**src/rtl/alu_pkg.sv**
```systemverilog
// Shared op codes, FSM state encoding and sizing helper for alu_nbit_seq.
package alu_pkg;

  localparam logic [3:0] OP_NOTA = 4'b0000;
  localparam logic [3:0] OP_NOTB = 4'b0001;
  localparam logic [3:0] OP_AND  = 4'b0010;
  localparam logic [3:0] OP_OR   = 4'b0011;
  localparam logic [3:0] OP_XOR  = 4'b0100;
  localparam logic [3:0] OP_XNOR = 4'b0101;
  localparam logic [3:0] OP_ADD  = 4'b0110;
  localparam logic [3:0] OP_SUB  = 4'b0111;
  localparam logic [3:0] OP_MUL  = 4'b1000;

  typedef enum logic {
    S_IDLE = 1'b0,
    S_MUL  = 1'b1
  } alu_state_e;

  function automatic int unsigned clog2(input int unsigned x);
    int unsigned r;
    r = 0;
    while ((64'd1 << r) < 64'(x)) r++;
    return r;
  endfunction

endpackage

```
**src/rtl/cla_n.sv**
```systemverilog
// WIDTH-bit carry-lookahead adder; c_msb is the carry into the top bit for overflow detection.
module cla_n #(
  parameter int unsigned WIDTH = 8
) (
  input  logic [WIDTH-1:0] a,
  input  logic [WIDTH-1:0] b,
  input  logic             ci,
  output logic [WIDTH-1:0] s,
  output logic             c_msb,
  output logic             co
);

  logic [WIDTH-1:0] w_g;
  logic [WIDTH-1:0] w_p;
  logic [WIDTH:0]   w_c;

  assign w_g = a & b;
  assign w_p = a ^ b;

  // Each carry is built as its own sum-of-products over all lower g/p terms.
  always_comb begin
    w_c    = '0;
    w_c[0] = ci;
    for (int unsigned i = 0; i < WIDTH; i++) begin
      w_c[i+1] = ci;
      for (int unsigned j = 0; j <= i; j++) begin
        w_c[i+1] = w_g[j] | (w_p[j] & w_c[i+1]);
      end
    end
  end

  assign s     = w_p ^ w_c[WIDTH-1:0];
  assign c_msb = w_c[WIDTH-1];
  assign co    = w_c[WIDTH];

endmodule

```
**src/rtl/alu_nbit_seq.sv**
```systemverilog
// Registered WIDTH-bit ALU with start/done handshake.
// Define ALU_MUL_EN to compile in the multi-cycle shift-add multiplier (op 1000).
module alu_nbit_seq
  import alu_pkg::*;
#(
  parameter int unsigned WIDTH = 8
) (
  input  logic             clk,
  input  logic             reset_n,
  input  logic             start,
  input  logic [3:0]       op,
  input  logic [WIDTH-1:0] a,
  input  logic [WIDTH-1:0] b,
  output logic             busy,
  output logic             done,
  output logic [WIDTH-1:0] result,
  output logic [WIDTH-1:0] result_hi,
  output logic             c,
  output logic             n,
  output logic             z,
  output logic             v
);

  logic [WIDTH-1:0] w_cla_a;
  logic [WIDTH-1:0] w_cla_b;
  logic             w_cla_ci;
  logic [WIDTH-1:0] w_sum;
  logic             w_c_msb;
  logic             w_co;

  logic [WIDTH-1:0] w_res;
  logic             w_c;
  logic             w_v;
  logic             w_single;

  logic [WIDTH-1:0] r_result;
  logic             r_c;
  logic             r_n;
  logic             r_z;
  logic             r_v;
  logic             r_done;

  cla_n #(.WIDTH(WIDTH)) u_cla (
    .a     (w_cla_a),
    .b     (w_cla_b),
    .ci    (w_cla_ci),
    .s     (w_sum),
    .c_msb (w_c_msb),
    .co    (w_co)
  );

  always_comb begin
    w_res = '0;
    w_c   = 1'b0;
    w_v   = 1'b0;
    case (op)
      OP_NOTA: w_res = ~a;
      OP_NOTB: w_res = ~b;
      OP_AND:  w_res = a & b;
      OP_OR:   w_res = a | b;
      OP_XOR:  w_res = a ^ b;
      OP_XNOR: w_res = ~(a ^ b);
      OP_ADD, OP_SUB: begin
        w_res = w_sum;
        w_c   = w_co;
        w_v   = w_c_msb ^ w_co;
      end
      default: w_res = '0;
    endcase
  end

`ifdef ALU_MUL_EN
  localparam int unsigned CW = clog2(WIDTH + 1);

  alu_state_e         r_state;
  alu_state_e         w_state_nxt;
  logic [CW-1:0]      r_cnt;
  logic [WIDTH-1:0]   r_mcand;
  logic [2*WIDTH-1:0] r_prod;
  logic [2*WIDTH-1:0] w_prod_nxt;
  logic [WIDTH-1:0]   r_result_hi;
  logic               r_busy;
  logic               w_mul_load;
  logic               w_mul_step;
  logic               w_mul_last;

  always_ff @(posedge clk or negedge reset_n) begin
    if (!reset_n) r_state <= S_IDLE;
    else          r_state <= w_state_nxt;
  end

  always_comb begin
    w_state_nxt = r_state;
    w_single    = 1'b0;
    w_mul_load  = 1'b0;
    w_mul_step  = 1'b0;
    w_mul_last  = 1'b0;
    case (r_state)
      S_IDLE: begin
        if (start) begin
          if (op == OP_MUL) begin
            w_mul_load  = 1'b1;
            w_state_nxt = S_MUL;
          end else begin
            w_single = 1'b1;
          end
        end
      end
      S_MUL: begin
        w_mul_step = 1'b1;
        if (r_cnt == CW'(WIDTH - 1)) begin
          w_mul_last  = 1'b1;
          w_state_nxt = S_IDLE;
        end
      end
      default: w_state_nxt = S_IDLE;
    endcase
  end

  // While multiplying, the adder accumulates the multiplicand into the product's upper half.
  assign w_cla_a    = (r_state == S_MUL) ? r_prod[2*WIDTH-1:WIDTH] : a;
  assign w_cla_b    = (r_state == S_MUL) ? (r_prod[0] ? r_mcand : '0) : (op[0] ? ~b : b);
  assign w_cla_ci   = (r_state == S_MUL) ? 1'b0 : op[0];
  assign w_prod_nxt = {w_co, w_sum, r_prod[WIDTH-1:1]};

  always_ff @(posedge clk or negedge reset_n) begin
    if (!reset_n) begin
      r_cnt   <= '0;
      r_mcand <= '0;
      r_prod  <= '0;
      r_busy  <= 1'b0;
    end else begin
      if (w_mul_load) begin
        r_mcand <= a;
        r_prod  <= {{WIDTH{1'b0}}, b};
        r_cnt   <= '0;
        r_busy  <= 1'b1;
      end
      if (w_mul_step) begin
        r_prod <= w_prod_nxt;
        r_cnt  <= r_cnt + CW'(1);
      end
      if (w_mul_last) begin
        r_cnt  <= '0;
        r_busy <= 1'b0;
      end
    end
  end

  assign busy      = r_busy;
  assign result_hi = r_result_hi;
`else
  assign w_single  = start;
  assign w_cla_a   = a;
  assign w_cla_b   = op[0] ? ~b : b;
  assign w_cla_ci  = op[0];
  assign busy      = 1'b0;
  assign result_hi = '0;
`endif

  always_ff @(posedge clk or negedge reset_n) begin
    if (!reset_n) begin
      r_result <= '0;
      r_c      <= 1'b0;
      r_n      <= 1'b0;
      r_z      <= 1'b0;
      r_v      <= 1'b0;
      r_done   <= 1'b0;
`ifdef ALU_MUL_EN
      r_result_hi <= '0;
`endif
    end else begin
      r_done <= 1'b0;
      if (w_single) begin
        r_result <= w_res;
        r_c      <= w_c;
        r_n      <= w_res[WIDTH-1];
        r_z      <= (w_res == '0);
        r_v      <= w_v;
        r_done   <= 1'b1;
`ifdef ALU_MUL_EN
        r_result_hi <= '0;
`endif
      end
`ifdef ALU_MUL_EN
      if (w_mul_last) begin
        r_result    <= w_prod_nxt[WIDTH-1:0];
        r_result_hi <= w_prod_nxt[2*WIDTH-1:WIDTH];
        r_c         <= 1'b0;
        r_n         <= w_prod_nxt[2*WIDTH-1];
        r_z         <= (w_prod_nxt == '0);
        r_v         <= (w_prod_nxt[2*WIDTH-1:WIDTH] != '0);
        r_done      <= 1'b1;
      end
`endif
    end
  end

  assign result = r_result;
  assign done   = r_done;
  assign c      = r_c;
  assign n      = r_n;
  assign z      = r_z;
  assign v      = r_v;

endmodule

```
**config.mk**
```make
export PLATFORM = ihp-sg13g2
export DESIGN_NAME = alu_nbit_seq
export DESIGN_NICKNAME = d
export VERILOG_FILES = /design/src/rtl/alu_pkg.sv /design/src/rtl/cla_n.sv /design/src/rtl/alu_nbit_seq.sv
export SDC_FILE = /design/constraint.sdc
export NUM_CORES = 1
export LEC_CHECK = 0
export BUFFER_PORTS_ARGS = -buffer_cell sg13g2_buf_4
export CAP_MARGIN = 0
export CORE_AREA = 22 22 111 114
export CTS_CLUSTER_SIZE = 7
export DETAILED_ROUTE_END_ITERATION = 10
export DIE_AREA = 0 0 133 136
export HOLD_SLACK_MARGIN = 0.1
export SLEW_MARGIN = 0
export SYNTH_ARGS = -nofsm -noshare
export SYNTH_HDL_FRONTEND = slang
export SYNTH_SLANG_ARGS = --single-unit
```
**constraint.sdc**
```tcl
create_clock -name clk -period 2.29 [get_ports clk]
set_input_delay 0.458 -clock clk [delete_from_list [all_inputs] [get_ports clk]]
set_output_delay 0.458 -clock clk [all_outputs]
set_load 0.05 [all_outputs]
```
**ihp-sg13g2_excerpts/config.mk**
```make
# From ihp-sg13g2/config.mk (excerpt)
# The design's config.mk overrides what is set with ?=.
export DONT_USE_CELLS += \
sg13g2_lgcp_1 \
sg13g2_sighold \
sg13g2_slgcp_1 \
sg13g2_dfrbp_2
export MIN_ROUTING_LAYER    ?= Metal2
export MAX_ROUTING_LAYER    ?= Metal5
```
**ihp-sg13g2_excerpts/tech.lef**
```lef
# From ihp-sg13g2/lef/sg13g2_tech.lef (excerpt)
LAYER Metal1
  TYPE ROUTING ;
  DIRECTION HORIZONTAL ;
  PITCH 0.42 ;
  WIDTH 0.16 ;
END Metal1
LAYER Metal2
  TYPE ROUTING ;
  DIRECTION VERTICAL ;
  PITCH 0.48 ;
  WIDTH 0.20 ;
END Metal2
LAYER Metal3
  TYPE ROUTING ;
  DIRECTION HORIZONTAL ;
  PITCH 0.42 ;
  WIDTH 0.20 ;
END Metal3
LAYER Metal4
  TYPE ROUTING ;
  DIRECTION VERTICAL ;
  PITCH 0.48 ;
  WIDTH 0.20 ;
END Metal4
LAYER Metal5
  TYPE ROUTING ;
  DIRECTION HORIZONTAL ;
  PITCH 0.42 ;
  WIDTH 0.20 ;
END Metal5
# From ihp-sg13g2/lef/sg13g2_stdcell.lef (excerpt)
SITE CoreSite
  CLASS CORE ;
  SIZE 0.48 BY 3.78 ;
END CoreSite
```
**ihp-sg13g2_excerpts/setRC.tcl**
```tcl
# From ihp-sg13g2/setRC.tcl (excerpt)
# Resistance in kohm and capacitance in pF, per um of wire. Final timing uses extracted values instead.
set_layer_rc -layer Metal2 -resistance 2.53519E-03 -capacitance 1.69121E-04
set_layer_rc -layer Metal3 -resistance 1.54329E-03 -capacitance 1.82832E-04
set_layer_rc -layer Metal4 -resistance 6.31424E-04 -capacitance 1.66454E-04
set_layer_rc -layer Metal5 -resistance 6.84051E-04 -capacitance 8.57431E-05
set_wire_rc -signal -resistance 2.07259E-03 -capacitance 1.73072E-04
set_wire_rc -clock -resistance 2.48603E-03 -capacitance 1.44812E-04
```
**ihp-sg13g2_excerpts/cells.lib**
```liberty
/* An excerpt, not the whole library; the values are those that the flow read. Cells: for some kinds
   of gate, the type with the most total area after synthesis of run 1. It also covers part of the
   worst setup path after synthesis of run 1. Delay tables are given for some arcs of that path. Of
   an arc's conditions, only those that set its delay on the path are kept. The other tables are
   samples, cut to their first index points. Other cells, attributes and tables are omitted. */
/* ihp-sg13g2/lib/sg13g2_stdcell_typ_1p20V_25C.lib */
library (sg13g2_stdcell_typ_1p20V_25C) {
  delay_model : table_lookup;
  capacitive_load_unit (1,pf);
  leakage_power_unit : "1pW";
  time_unit : "1ns";
  voltage_unit : "1V";
  input_threshold_pct_fall : 50;
  input_threshold_pct_rise : 50;
  nom_temperature : 25;
  nom_voltage : 1.2;
  output_threshold_pct_fall : 50;
  output_threshold_pct_rise : 50;
  slew_lower_threshold_pct_fall : 20;
  slew_lower_threshold_pct_rise : 20;
  slew_upper_threshold_pct_fall : 80;
  slew_upper_threshold_pct_rise : 80;
  operating_conditions (sg13g2_stdcell_typ_1p20V_25C) {
    process : 1;
    temperature : 25;
    voltage : 1.2;
  }
  lu_table_template (TIMING_DELAY_7x7ds1) {
    variable_1 : input_net_transition;
    variable_2 : total_output_net_capacitance;
  }
  power_lut_template (passive_POWER_7x1ds1) {
    variable_1 : input_transition_time;
  }
  cell (sg13g2_a21oi_1) {
    area : 9.072;
    cell_leakage_power : 114.477;
    pin (Y) {
      direction : "output";
      function : "!((A1*A2)+B1)";
    }
    pin (A1) {
      direction : "input";
      capacitance : 0.00301392;
    }
    pin (A2) {
      direction : "input";
      capacitance : 0.00304949;
    }
    pin (B1) {
      direction : "input";
      capacitance : 0.00287829;
    }
  }
  cell (sg13g2_a221oi_1) {
    area : 14.5152;
    pin (Y) {
      direction : "output";
      function : "!((A1*A2)+(B1*B2)+C1)";
      timing () {
        related_pin : "A2";
        timing_sense : negative_unate;
        timing_type : combinational;
        when : "(A1 * B1 * !B2 * !C1)";
        cell_rise (TIMING_DELAY_7x7ds1) {
          index_1 ("0.0186, 0.0966, 0.174, 0.3294, 0.6408, 1.263, 2.5074");
          index_2 ("0.001, 0.0234, 0.039, 0.0648, 0.108, 0.18, 0.3");
          values ( \
            "0.118621, 0.318279, 0.455509, 0.682144, 1.06126, 1.69295, 2.74547", \
            "0.148888, 0.349803, 0.48724, 0.714417, 1.09371, 1.72585, 2.77782", \
            "0.16945, 0.373222, 0.510878, 0.738071, 1.11769, 1.74922, 2.80309", \
            "0.200227, 0.415539, 0.554807, 0.782205, 1.16219, 1.79458, 2.84683", \
            "0.241427, 0.486626, 0.633852, 0.867223, 1.24912, 1.88153, 2.93511", \
            "0.2868, 0.592015, 0.759565, 1.01333, 1.41199, 2.05194, 3.10514", \
            "0.339234, 0.742133, 0.949066, 1.24206, 1.68704, 2.36914, 3.44898" \
          );
        }
      }
    }
    pin (A1) {
      direction : "input";
      capacitance : 0.00296655;
    }
    pin (A2) {
      direction : "input";
      capacitance : 0.00300247;
    }
    pin (B1) {
      direction : "input";
      capacitance : 0.00292453;
    }
    pin (B2) {
      direction : "input";
      capacitance : 0.00302059;
    }
    pin (C1) {
      direction : "input";
      capacitance : 0.0028559;
    }
  }
  cell (sg13g2_dfrbpq_1) {
    area : 48.9888;
    cell_leakage_power : 510.516;
    pin (Q) {
      direction : "output";
      function : "IQ";
    }
    pin (CLK) {
      direction : "input";
      capacitance : 0.00276968;
      internal_power () {
        rise_power (passive_POWER_7x1ds1) {
          index_1 ("0.0186, 0.0966, 0.174");
          values ( \
            "0.0110468, 0.0106605, 0.0106869" \
          );
        }
      }
    }
    pin (D) {
      direction : "input";
      capacitance : 0.00141962;
    }
    pin (RESET_B) {
      direction : "input";
      capacitance : 0.00508666;
    }
    ff (IQ,IQN) {
      clear : "RESET_B'";
      clocked_on : "CLK";
      next_state : "D";
    }
  }
  cell (sg13g2_o21ai_1) {
    area : 9.072;
    cell_leakage_power : 126.64;
    pin (Y) {
      direction : "output";
      function : "!((A1+A2)*B1)";
      timing () {
        related_pin : "A2";
        timing_sense : negative_unate;
        timing_type : combinational;
        cell_rise (TIMING_DELAY_7x7ds1) {
          index_1 ("0.0186, 0.0966, 0.174, 0.3294, 0.6408, 1.263, 2.5074");
          index_2 ("0.001, 0.0234, 0.039, 0.0648, 0.108, 0.18, 0.3");
          values ( \
            "0.0584838, 0.216364, 0.323736, 0.501108, 0.797254, 1.29094, 2.11355", \
            "0.0878974, 0.251992, 0.359716, 0.537206, 0.834034, 1.32767, 2.1505", \
            "0.108542, 0.286795, 0.394957, 0.572486, 0.869307, 1.3633, 2.186", \
            "0.138326, 0.351492, 0.466028, 0.646014, 0.942668, 1.43697, 2.25916", \
            "0.182284, 0.454787, 0.590403, 0.787454, 1.09313, 1.58775, 2.4096", \
            "0.246029, 0.602823, 0.773941, 1.01491, 1.36082, 1.8818, 2.7062", \
            "0.341258, 0.812032, 1.03885, 1.34698, 1.78162, 2.39048, 3.28783" \
          );
        }
      }
    }
    pin (A1) {
      direction : "input";
      capacitance : 0.00337155;
    }
    pin (A2) {
      direction : "input";
      capacitance : 0.0033406;
    }
    pin (B1) {
      direction : "input";
      capacitance : 0.00320963;
    }
  }
  cell (sg13g2_xnor2_1) {
    area : 14.5152;
    cell_leakage_power : 194.767;
    pin (Y) {
      direction : "output";
      function : "!(A^B)";
    }
    pin (A) {
      direction : "input";
      capacitance : 0.00562179;
    }
    pin (B) {
      direction : "input";
      capacitance : 0.00508831;
    }
  }
}
```
# Cells and area after synthesis of run 1, for the excerpt's cell types
synth_cell_usage:
  columns: ["cell_type", "n", "total_area_um2"]
  rows:
  - ["dfrbpq_1", 12, 587.9]
  - ["a21oi_1", 29, 263.1]
  - ["o21ai_1", 28, 254.0]
  - ["xnor2_1", 17, 246.8]
  - ["a221oi_1", 6, 87.1]
  - ["other types (24)", 208, 1948.2]
  - ["total", 300, 3387.1]

# Worst setup path after synthesis of run 1, arc by arc
# OpenSTA, ideal clock, no wires.
synth_path_start:
  kind: "input to register"
  input_arrival_ns: 0.4580
synth_arcs:
  columns: ["cell_type", "arc", "edge_in_out", "in_slew_ns", "fanout", "load_pF", "cell_delay_ns"]
  rows:
  - ["buf_8", "A->X", "fall->fall", 0.0000, 8, 0.0266, 0.0632]
  - ["nor2b_1", "B_N->Y", "fall->fall", 0.0249, 2, 0.0062, 0.0742]
  - ["o21ai_1", "A2->Y", "fall->rise", 0.0334, 1, 0.0027, 0.0759]
  - ["buf_2", "A->X", "rise->rise", 0.0654, 8, 0.0244, 0.1148]
  - ["nand3_1", "B->Y", "rise->fall", 0.0618, 3, 0.0114, 0.1330]
  - ["a22oi_1", "A1->Y", "fall->rise", 0.1239, 5, 0.0182, 0.1963]
  - ["nand2_2", "B->Y", "rise->fall", 0.1925, 2, 0.0085, 0.0950]
  - ["a221oi_1", "A2->Y", "fall->rise", 0.0572, 4, 0.0124, 0.2359]
  - ["nor4_1", "B->Y", "rise->fall", 0.2232, 2, 0.0061, 0.1125]
  - ["nor3_1", "A->Y", "fall->rise", 0.0747, 1, 0.0028, 0.1117]
  - ["a21o_1", "A2->X", "rise->rise", 0.0889, 1, 0.0014, 0.1159]
synth_path_end:
  arrival_ns: 1.7861
  t_required_ns: 2.1732
  setup_slack_ns: 0.3870

==> results of run 1 <==
[area by class of cell]
cell class / instances / area, um2 / area share, %
multi-input cells: 240 / 2430 / 62.0
repair buffers: 64 / 722 / 18.4
flip-flops and latches: 12 / 588 / 15.0
inverters: 13 / 70.8 / 1.80
tie cells: 9 / 65.3 / 1.67
clock buffers: 3 / 43.5 / 1.11
[worst max-delay path by stage]
stage	start	end	slack [ps]	cells past startpoint
3_3_place_gp	a[1]	z$_DFFE_PN0P_	200	11
2_1_floorplan	op[0]	z$_DFFE_PN0P_	390	11
3_5_place_dp	a[1]	z$_DFFE_PN0P_	160	11
6_report	a[1]	z$_DFFE_PN0P_	290	11
4_1_cts	a[1]	z$_DFFE_PN0P_	330	11
5_1_grt	a[1]	z$_DFFE_PN0P_	190	11
[layer usage]
layer	global-route usage (%)	vias up	part of all wire [%]
Metal5	0	-	0
Metal3	8.25	33	42
Metal1	-	1121	-
Metal2	15.0	922	54
Metal4	0	0	3.3
[power by group]
group	internal, mW	total (mW)	switching (mW)
clock	0.0481	0.0869	0.0386
combinational	0.133	0.332	0.200
sequential	0.312	0.321	0.00877
[kinds of logic (layout without fill, tap and decap cells)]
group / Yosys count / count (layout) / synth area share, %
buffers and inverters: 47 / 80 / 10.7
xor gates and xnor gates: 21 / 21 / 9.00
AOI/OAI and AO/OA: 83 / 83 / 24.7
DFF: 12 / 12 / 17.4
other: 1 / 9 / 0.214
and+or+nand+nor: 127 / 127 / 33.2
muxes: 9 / 9 / 4.82
[cells in the final DEF (no fill, tap or decap), drive strengths merged, types with 13 or more instances in the layout]
cell type  count
nor3          13
inv           13
nor2b         13
nand3         15
a21oi         29
buf           67
nand2b        14
nor2          21
xnor2         17
nand2         19
o21ai         28
[worst min-delay path, stage by stage, from the launching register on]
cell and delay (ps):
dfrbpq_1 180, nand2b_1 40, o21ai_1 40
[sequential cells by signal, indices dropped and copies added (netlist names)]
| register | cells |
|---|---|
| result | 8 |
| c | 1 |
| done | 1 |
| v | 1 |
| z | 1 |
==> results.toml, run 1 <==
[routing]
wl_um = 7530
via_count = 2076
wl_metal3_um = 3200
first_pass_iters = 4
wl_metal2_um = 4090
wl_per_cell_um = 22.1
dr_wl_metal4_um = 248
viasPerCell = 6.09
remaining_drc_errors = 0
first_iter_violations = 103
ant_nets = 0

[clock_network]
clk_pin_slew_worst_paths_ps = 40
max-clock-path-buffers = 2
postCtsSetupBuffers = 0
clock-root-buffer = "buf_4"
cts_made_buffers = 3
holdBufCountCts = 0
ctsResizeCount = 0
clkSinkCount = 12
h-tree-depth = 1
cts_tree = "built"
worstSkewPairLatency_ps = 170

[setup_path]
worstSetupStartpointType = "input port"
worst_ep_arrival_time_ps = 2060
reg2reg_setup_slack_ps = 1810
worst_r2r_path_depth = 2
critPathCaptureType = "register"
cp.required_ps = 2340
crit_fanout = 7
crit_type = "in2reg"
r2r-end = "z$_DFFE_PN0P_"
path_cells = "buf_4 > buf_1 > a21o_1 > nand3_1 > nand4_1 > a21oi_1 > a21o_1 > a21o_1 > nor4_1 > nor3_1 > a21o_1"
cp_slowest_cell = "nand4_1"
slowest_delay_ps = 340
cp_common_cell = "a21o_1"
worstReg2RegStart = "z$_DFFE_PN0P_"
cp.buffers_inverters = 2
crit_family = "compound AO/OA/AOI/OAI gates"

[synth]
netlist_area_mm2 = 0.00339
synthFlopType = "dfrbpq_1"
netlist.area_leader.share_pct = 17.4
synthTopCellsByArea = "dfrbpq_1, a21oi_1, o21ai_1, xnor2_1, buf_1"
synth_seq_cells = 12
yosysSeqAreaShare_pct = 17.4
synthTopCellsByCount = "a21oi_1, buf_1, o21ai_1, nor2_1, nand2_1"
synth.avg_cell_area_um2 = 11.3
yosys_warnings = 1
yosysTopAreaCell = "dfrbpq_1"
syn_inst = 300
ys_types = 29

[timing]
hold-worst-slack_ps = 292
fmax_mhz = 499
drv_fanout = 0
worst_slack_ps = 287
slew-limit-headroom_pct = 85.6
hold_viol_final = 0
slew_violations = 0
grt_setup_unrepaired = "no"
worst_pin_slew_ps = 362
finalCritPeriodShare_pct = 87.5
fin_worst_skew_ps = 0
layout_min_cycle_time_ps = 2000
tns_ps = 0
setup_violations = 0

[die]
rows = 24
fp.coreArea_mm2 = 0.00806
start_util_pct = 42.0
die-area_mm2 = 0.0181
fp.dieW_um = 133
n_tap_cell = 0
io_pins = 45
die-height_um = 136

[place]
dp_hpwl_um = 6430
pre_cts_ws_ps = 156
io_buffers = 35
postPlaceCellArea_mm2 = 0.00388
gp_congestion = 0.505
dp.cells = 338

[global_routing]
grt_pass1_vias = 1992
antenna_found_initial = 0
overflow = 0
grt_max_degree = 9
grt_pass1_wl_um = 11800
track_usage_pct = 5.56

[final_layout]
nets = 366
fin_util_pct = 48.7
syn_to_final_growth_pct = 15.7
fin_cells = 341
drive_gt1_share_pct = 12.0
design_area_mm2 = 0.00392
fillCellCount = 530
antenna_cells = 0

[pwr]
ir_worst_vdd_uv = 3170
p_per_area_mw_per_mm2 = 189
power.leakage_nw = 272
p_total_uw = 740

[worst_hold_path]
worstHoldStart = "v$_DFFE_PN0P_"
worstHoldPathType = "reg2reg"
holdPathStages = 2
min_to = "v$_DFFE_PN0P_"

[run]
maxCapViolCount = 0

[outcome]
status = "finished, final reports clean"
No activity file was read; power rests on OpenSTA's default activity.
==> inputs of run 2 (changes only) <==
--- a/config.mk
+++ b/config.mk
@@ -5,14 +5,14 @@
 export SDC_FILE = /design/constraint.sdc
 export NUM_CORES = 1
 export LEC_CHECK = 0
-export BUFFER_PORTS_ARGS = -buffer_cell sg13g2_buf_4
 export CAP_MARGIN = 0
 export CORE_AREA = 22 22 111 114
 export CTS_CLUSTER_SIZE = 7
 export DETAILED_ROUTE_END_ITERATION = 10
 export DIE_AREA = 0 0 133 136
+export DONT_BUFFER_PORTS = 1
 export HOLD_SLACK_MARGIN = 0.1
-export SLEW_MARGIN = 0
+export SLEW_MARGIN = 15
 export SYNTH_ARGS = -nofsm -noshare
 export SYNTH_HDL_FRONTEND = slang
 export SYNTH_SLANG_ARGS = --single-unit
==> constraint.sdc (replaced) <==
create_clock -name clk -period 2.2 [get_ports clk]
set_input_delay 0.44 -clock clk [delete_from_list [all_inputs] [get_ports clk]]
set_output_delay 0.44 -clock clk [all_outputs]
set_load 0.05 [all_outputs]
==> run 2 against run 1 <==
Against the previous run:
- clock skew unchanged
- global-route usage decreased by 0.24 points
- worst setup slack better by 40 ps
- sequential share of layout area is 3.3 points higher
- sequential power grew 19%
- combinational power down 40%
- clock power rose by 4.5%
- count of clock-buffer cells in the layout did not move
- first-iteration DRC count shrank 27%
- cell area shrank 18%
- via count down 9.2%
==> results.toml, run 2 (same netlist as run 1, synthesis figures left out) <==
[outcome]
status = "finished, final reports clean"

[final_layout]
largest_register_ff_count = 8
final_common_cell = "a21oi_1"
ff_latch_area_um2 = 588
multiInputGateArea_mm2 = 0.00243
final_cell_mix = "a21oi_1, o21ai_1, nor2_1"
design_area_mm2 = 0.00321
drive_gt1_share_pct = 1.43
nets = 304
antenna_cells = 0
fillCellCount = 546
fin_cells = 279
fin_util_pct = 39.9
syn_to_final_growth_pct = -5.14

[die]
rows = 24
n_tap_cell = 0
io_pins = 45
die-height_um = 136
die-area_mm2 = 0.0181
start_util_pct = 42.0
fp.coreArea_mm2 = 0.00806
fp.dieW_um = 133

[setup_path]
worstSetupStartpointType = "input port"
worstReg2RegStart = "result[7]$_DFFE_PN0P_"
worst_ep_arrival_time_ps = 1930
cp.required_ps = 2250
crit_fanout = 35
cp_slowest_cell = "nor4_1"
path_cells = "nor2b_1 > o21ai_1 > buf_1 > nand4_1 > and4_1 > and3_1 > nor4_1 > nand3_1 > nor3_1 > a21o_1"
crit_type = "in2reg"
critPathCaptureType = "register"
startpoint = "op[0]"
slowest_delay_ps = 320

[clock_network]
postCtsSetupBuffers = 0
holdBufCountCts = 0
cts_made_buffers = 3
h-tree-depth = 1
ctsResizeCount = 0
clk_pin_slew_worst_paths_ps = 40
max-clock-path-buffers = 2
worstSkewPairLatency_ps = 160
cts_tree = "built"
clock-root-buffer = "buf_4"
clkSinkCount = 12

[global_routing]
track_usage_pct = 5.32
grt_pass1_vias = 1851
grt_pass1_wl_um = 11300
overflow = 0
antenna_found_initial = 0
grt_max_degree = 36

[routing]
wl_um = 7140
first_pass_iters = 4
viasPerCell = 6.76
first_iter_violations = 75
remaining_drc_errors = 0
wl_per_cell_um = 25.6
wl_metal2_um = 3710
ant_nets = 0
wl_metal3_um = 3260
via_count = 1886
dr_wl_metal4_um = 165

[pwr]
pwr-share-comb_pct = 29.8
power_switching_uw = 210
seqPwrFrac_pct = 56.7
ir_worst_vdd_uv = 2160
p_per_area_mw_per_mm2 = 209
internal_power_uw = 462
p_total_uw = 672
power_frac_clock_pct = 13.5
power.leakage_nw = 309
switching_share_pct = 31.2

[timing]
hold-worst-slack_ps = 300
slew_violations = 0
layout_min_cycle_time_ps = 1870
hold_viol_final = 0
fmax_mhz = 534
drv_fanout = 0
tns_ps = 0
worst_pin_slew_ps = 470
worst_slack_ps = 327
finalCritPeriodShare_pct = 85.2
slew-limit-headroom_pct = 81.2
fin_worst_skew_ps = 0
grt_setup_unrepaired = "no"
setup_violations = 0

[place]
gp_congestion = 0.513
dp.cells = 276
postPlaceCellArea_mm2 = 0.00317
dp_hpwl_um = 5650
io_buffers = 0
pre_cts_ws_ps = 173

[worst_hold_path]
worstHoldStart = "start"
worstHoldPathType = "in2reg"

[run]
maxCapViolCount = 0
[run 2: power by group through the flow]
stage	clock [mW]	sequential, mW	combinational, mW
final	0.0908	0.381	0.200
after global routing	0.0991	0.384	0.222
after CTS	0.0931	0.382	0.198
after detailed placement	0	0.386	0.197
after global placement	0	0.386	0.196
after floorplan	0	0.376	0.206
[run 2: layer usage]
layer   global-route usage (%)  part of all wire [%]
Metal5                       0                     0
Metal2                    13.4                    52
Metal4                       0                   2.3
Metal3                    8.56                    46
[run 2: worst paths after layout]
| path | endpoint | slack, ps | depth (start not counted) |
|---|---|---|---|
| min in group asynchronous | result[7]$_DFFE_PN0P_ | 370 | 0 |
| worst min register to register | c$_DFFE_PN0P_ | 440 | 2 |
| worst max register to register | result[7]$_DFFE_PN0P_ | 1450 | 2 |
| worst min-delay path | done$_DFF_PN0_ | 300 | 0 |
| max in group asynchronous | z$_DFFE_PN0P_ | 1810 | 0 |
| worst max-delay path | z$_DFFE_PN0P_ | 330 | 10 |
[run 2: area by class of cell]
class	count	area share [%]
Timing Repair Buffer	2	0.452
Sequential cell	12	18.3
Multi-Input combinational cell	240	75.7
Tie cell	9	2.03
Inverter	13	2.20
Clock buffer	3	1.36
[run 2: worst max-delay path: cells and delay by family]
family	cells	cell delay, ps
buffers and inverters	1	160
AO/OA/AOI/OAI	2	290
AND/OR/NAND/NOR	7	1020
==> inputs of run 3 (changes only) <==
--- a/config.mk
+++ b/config.mk
@@ -5,11 +5,12 @@
 export SDC_FILE = /design/constraint.sdc
 export NUM_CORES = 1
 export LEC_CHECK = 0
+export ABC_AREA = 1
 export CAP_MARGIN = 0
-export CORE_AREA = 22 22 111 114
+export CORE_AREA = 18 18 93 96
 export CTS_CLUSTER_SIZE = 7
 export DETAILED_ROUTE_END_ITERATION = 10
-export DIE_AREA = 0 0 133 136
+export DIE_AREA = 0 0 111 114
 export DONT_BUFFER_PORTS = 1
 export HOLD_SLACK_MARGIN = 0.1
 export SLEW_MARGIN = 15
==> run 3 against run 2 <==
Against the previous run:
- worst setup slack better by 240 ps
- sequential power hardly changed
- clock power is 3.9% higher
- die area is 30% lower
- cell count is 28% lower
- worst hold slack worse by 5.4 ps
- synthesized area is 30% lower
- total power is 7.4% lower
- synthesized cell count is 32% lower
- sequential cell count stayed put
- core utilization is 1.6 points higher
- clock skew stayed put
==> results.toml, run 3 <==
[outcome]
status = "finished, final reports clean"

[pwr]
power.leakage_nw = 210
ir_worst_vdd_uv = 909
p_per_area_mw_per_mm2 = 266

[die]
io_pins = 45
die-area_mm2 = 0.0127
start_util_pct = 42.0
n_tap_cell = 0
fp.dieW_um = 111
die-height_um = 114
fp.coreArea_mm2 = 0.00562
rows = 20

[final_layout]
syn_to_final_growth_pct = -1.08
fillCellCount = 388
antenna_cells = 0
largest_register_ff_count = 8
final_cell_mix = "nand2_1, o21ai_1, inv_1"
nets = 226
drive_gt1_share_pct = 7.96

[synth]
synthMuxAreaShare_pct = 3.07
netlist_area_mm2 = 0.00236
yosysTopAreaCell = "dfrbpq_1"
yosys_warnings = 1
synthTopCellsByCount = "nand2_1, o21ai_1, inv_1, nor2_1, xnor2_1"
synth.avg_cell_area_um2 = 11.6
synth_xor_xnor_area_share_pct = 11.7
synthTopCellsByArea = "dfrbpq_1, o21ai_1, xnor2_1, nand2_1, inv_1"
netlist.area_leader.share_pct = 24.9
synth-compound-area-share_pct = 19.7
ys_types = 25
synthSimpleGateAreaFrac_pct = 29.1
synthFlopType = "dfrbpq_1"
yosysSeqAreaShare_pct = 24.9
synth_seq_cells = 12
syn_inst = 203
synth_comb_area_leader = "simple AND/OR/NAND/NOR gates"

[setup_path]
startpoint = "op[2]"
critPathCaptureType = "register"
crit_type = "in2reg"
cp-endpoint = "z$_DFFE_PN0P_"
worst_ep_arrival_time_ps = 1690
worstReg2RegStart = "result[7]$_DFFE_PN0P_"
worstSetupStartpointType = "input port"
crit_fanout = 6
worst_r2r_path_depth = 2
slowest_delay_ps = 360
reg2reg_setup_slack_ps = 1440
path_cells = "inv_1 > nor3_1 > inv_1 > nor2_1 > inv_1 > o21ai_1 > a21oi_1 > o21ai_1 > nor2_1 > nand2b_1 > nor2_1 > nand3_1 > nor2_1 > nand3_1 > nand2_1"
cp.buffers_inverters = 3
cp_slowest_cell = "nor3_1"
r2r-end = "result[7]$_DFFE_PN0P_"
cp_common_cell = "nor2_1"
cp.depth = 15
cp.required_ps = 2260
crit_family = "simple AND/OR/NAND/NOR gates"

[timing]
slew-limit-headroom_pct = 81.5
tns_ps = 0
layout_min_cycle_time_ps = 1630
slew_violations = 0
fmax_mhz = 612
worst_pin_slew_ps = 465
drv_fanout = 0
hold-worst-slack_ps = 295
grt_setup_unrepaired = "no"
finalCritPeriodShare_pct = 74.3
fin_worst_skew_ps = 0
hold_viol_final = 0
setup_violations = 0
worst_slack_ps = 566

[run]
maxCapViolCount = 0

[clock_network]
postCtsSetupBuffers = 0
cts_made_buffers = 3
max-clock-path-buffers = 2
h-tree-depth = 1
cts_tree = "built"
clk_pin_slew_worst_paths_ps = 40
clock-root-buffer = "buf_4"
worstSkewPairLatency_ps = 170
ctsResizeCount = 0
clkSinkCount = 12
holdBufCountCts = 0

[routing]
wl_um = 4510
viasPerCell = 5.86
via_count = 1178
wl_metal3_um = 2240
dr_wl_metal4_um = 53
wl_metal2_um = 2210
first_pass_iters = 4
wl_per_cell_um = 22.4
remaining_drc_errors = 0
first_iter_violations = 56
highest_layer = "Metal4"
ant_nets = 0

[global_routing]
track_usage_pct = 5.08
grt_pass1_wl_um = 7260
antenna_found_initial = 0
grt_pass1_vias = 1243
grt_max_degree = 27
overflow = 0

[place]
dp_hpwl_um = 3790
io_buffers = 0
pre_cts_ws_ps = 390
gp_congestion = 0.494

[worst_hold_path]
worstHoldPathType = "in2reg"
## run 3: cell count changes after synthesis, sizes merged, moves of 6 or more
cell / delta
nand4: -6
nor3: -10
nor4: -7
a21oi: -17
buf: -20
inv: +11
nand2: +16
a21o: -8
nor2b: -12
and2: -9
a22oi: -6
## run 3: stage by stage
| stage | util [%] | instances | total power, mW | area [um2] |
|---|---|---|---|---|
| CTS | 41.5 | 201 | 0.624 | 2340 |
| floorplan | - | 211 | 0.520 | 2420 |
| finish | 41.5 | 201 | 0.622 | 2340 |
| global placement | 40.7 | 198 | 0.532 | 2290 |
| global route | 41.5 | 201 | 0.655 | 2340 |
| detailed placement | 40.7 | 198 | 0.532 | 2290 |
## run 3: where the power goes
group	total [mW]	switching (mW)	internal, mW
Clock	0.0943	0.0440	0.0501
Sequential	0.384	0.0577	0.327
Combinational	0.143	0.0856	0.0574
Total	0.622	0.187	0.434
## run 3: per-layer routing
metal	vias up	track usage, %
Metal1	651	-
Metal2	515	11.9
Metal4	0	0
Metal5	-	0
Metal3	12	8.84
## run 3: cell type report
cell class	count	area (um2)	area share, %
repair buffers	1	7.26	0.311
flip-flops and latches	12	588	25.2
clock buffers	3	43.5	1.86
inverters	24	131	5.59
multi-input cells	152	1500	64.3
tie cells	9	65.3	2.80
## run 3: logic make-up after synthesis
kind of cell    count (synthesis)
simple gates                   82
compound gates                 47
buf+inv                        38
xor+xnor                       19
flops                          12
mux                             4
other cells                     1
## run 3: worst min path at each step
stage / from / end / slack (ps) / cells after the start
floorplan: v$_DFFE_PN0P_ / v$_DFFE_PN0P_ / 420 / 2
global placement: v$_DFFE_PN0P_ / v$_DFFE_PN0P_ / 440 / 2
detailed placement: v$_DFFE_PN0P_ / v$_DFFE_PN0P_ / 440 / 2
CTS: start / done$_DFF_PN0_ / 300 / 0
global route: start / done$_DFF_PN0_ / 280 / 0
finish: start / done$_DFF_PN0_ / 290 / 0
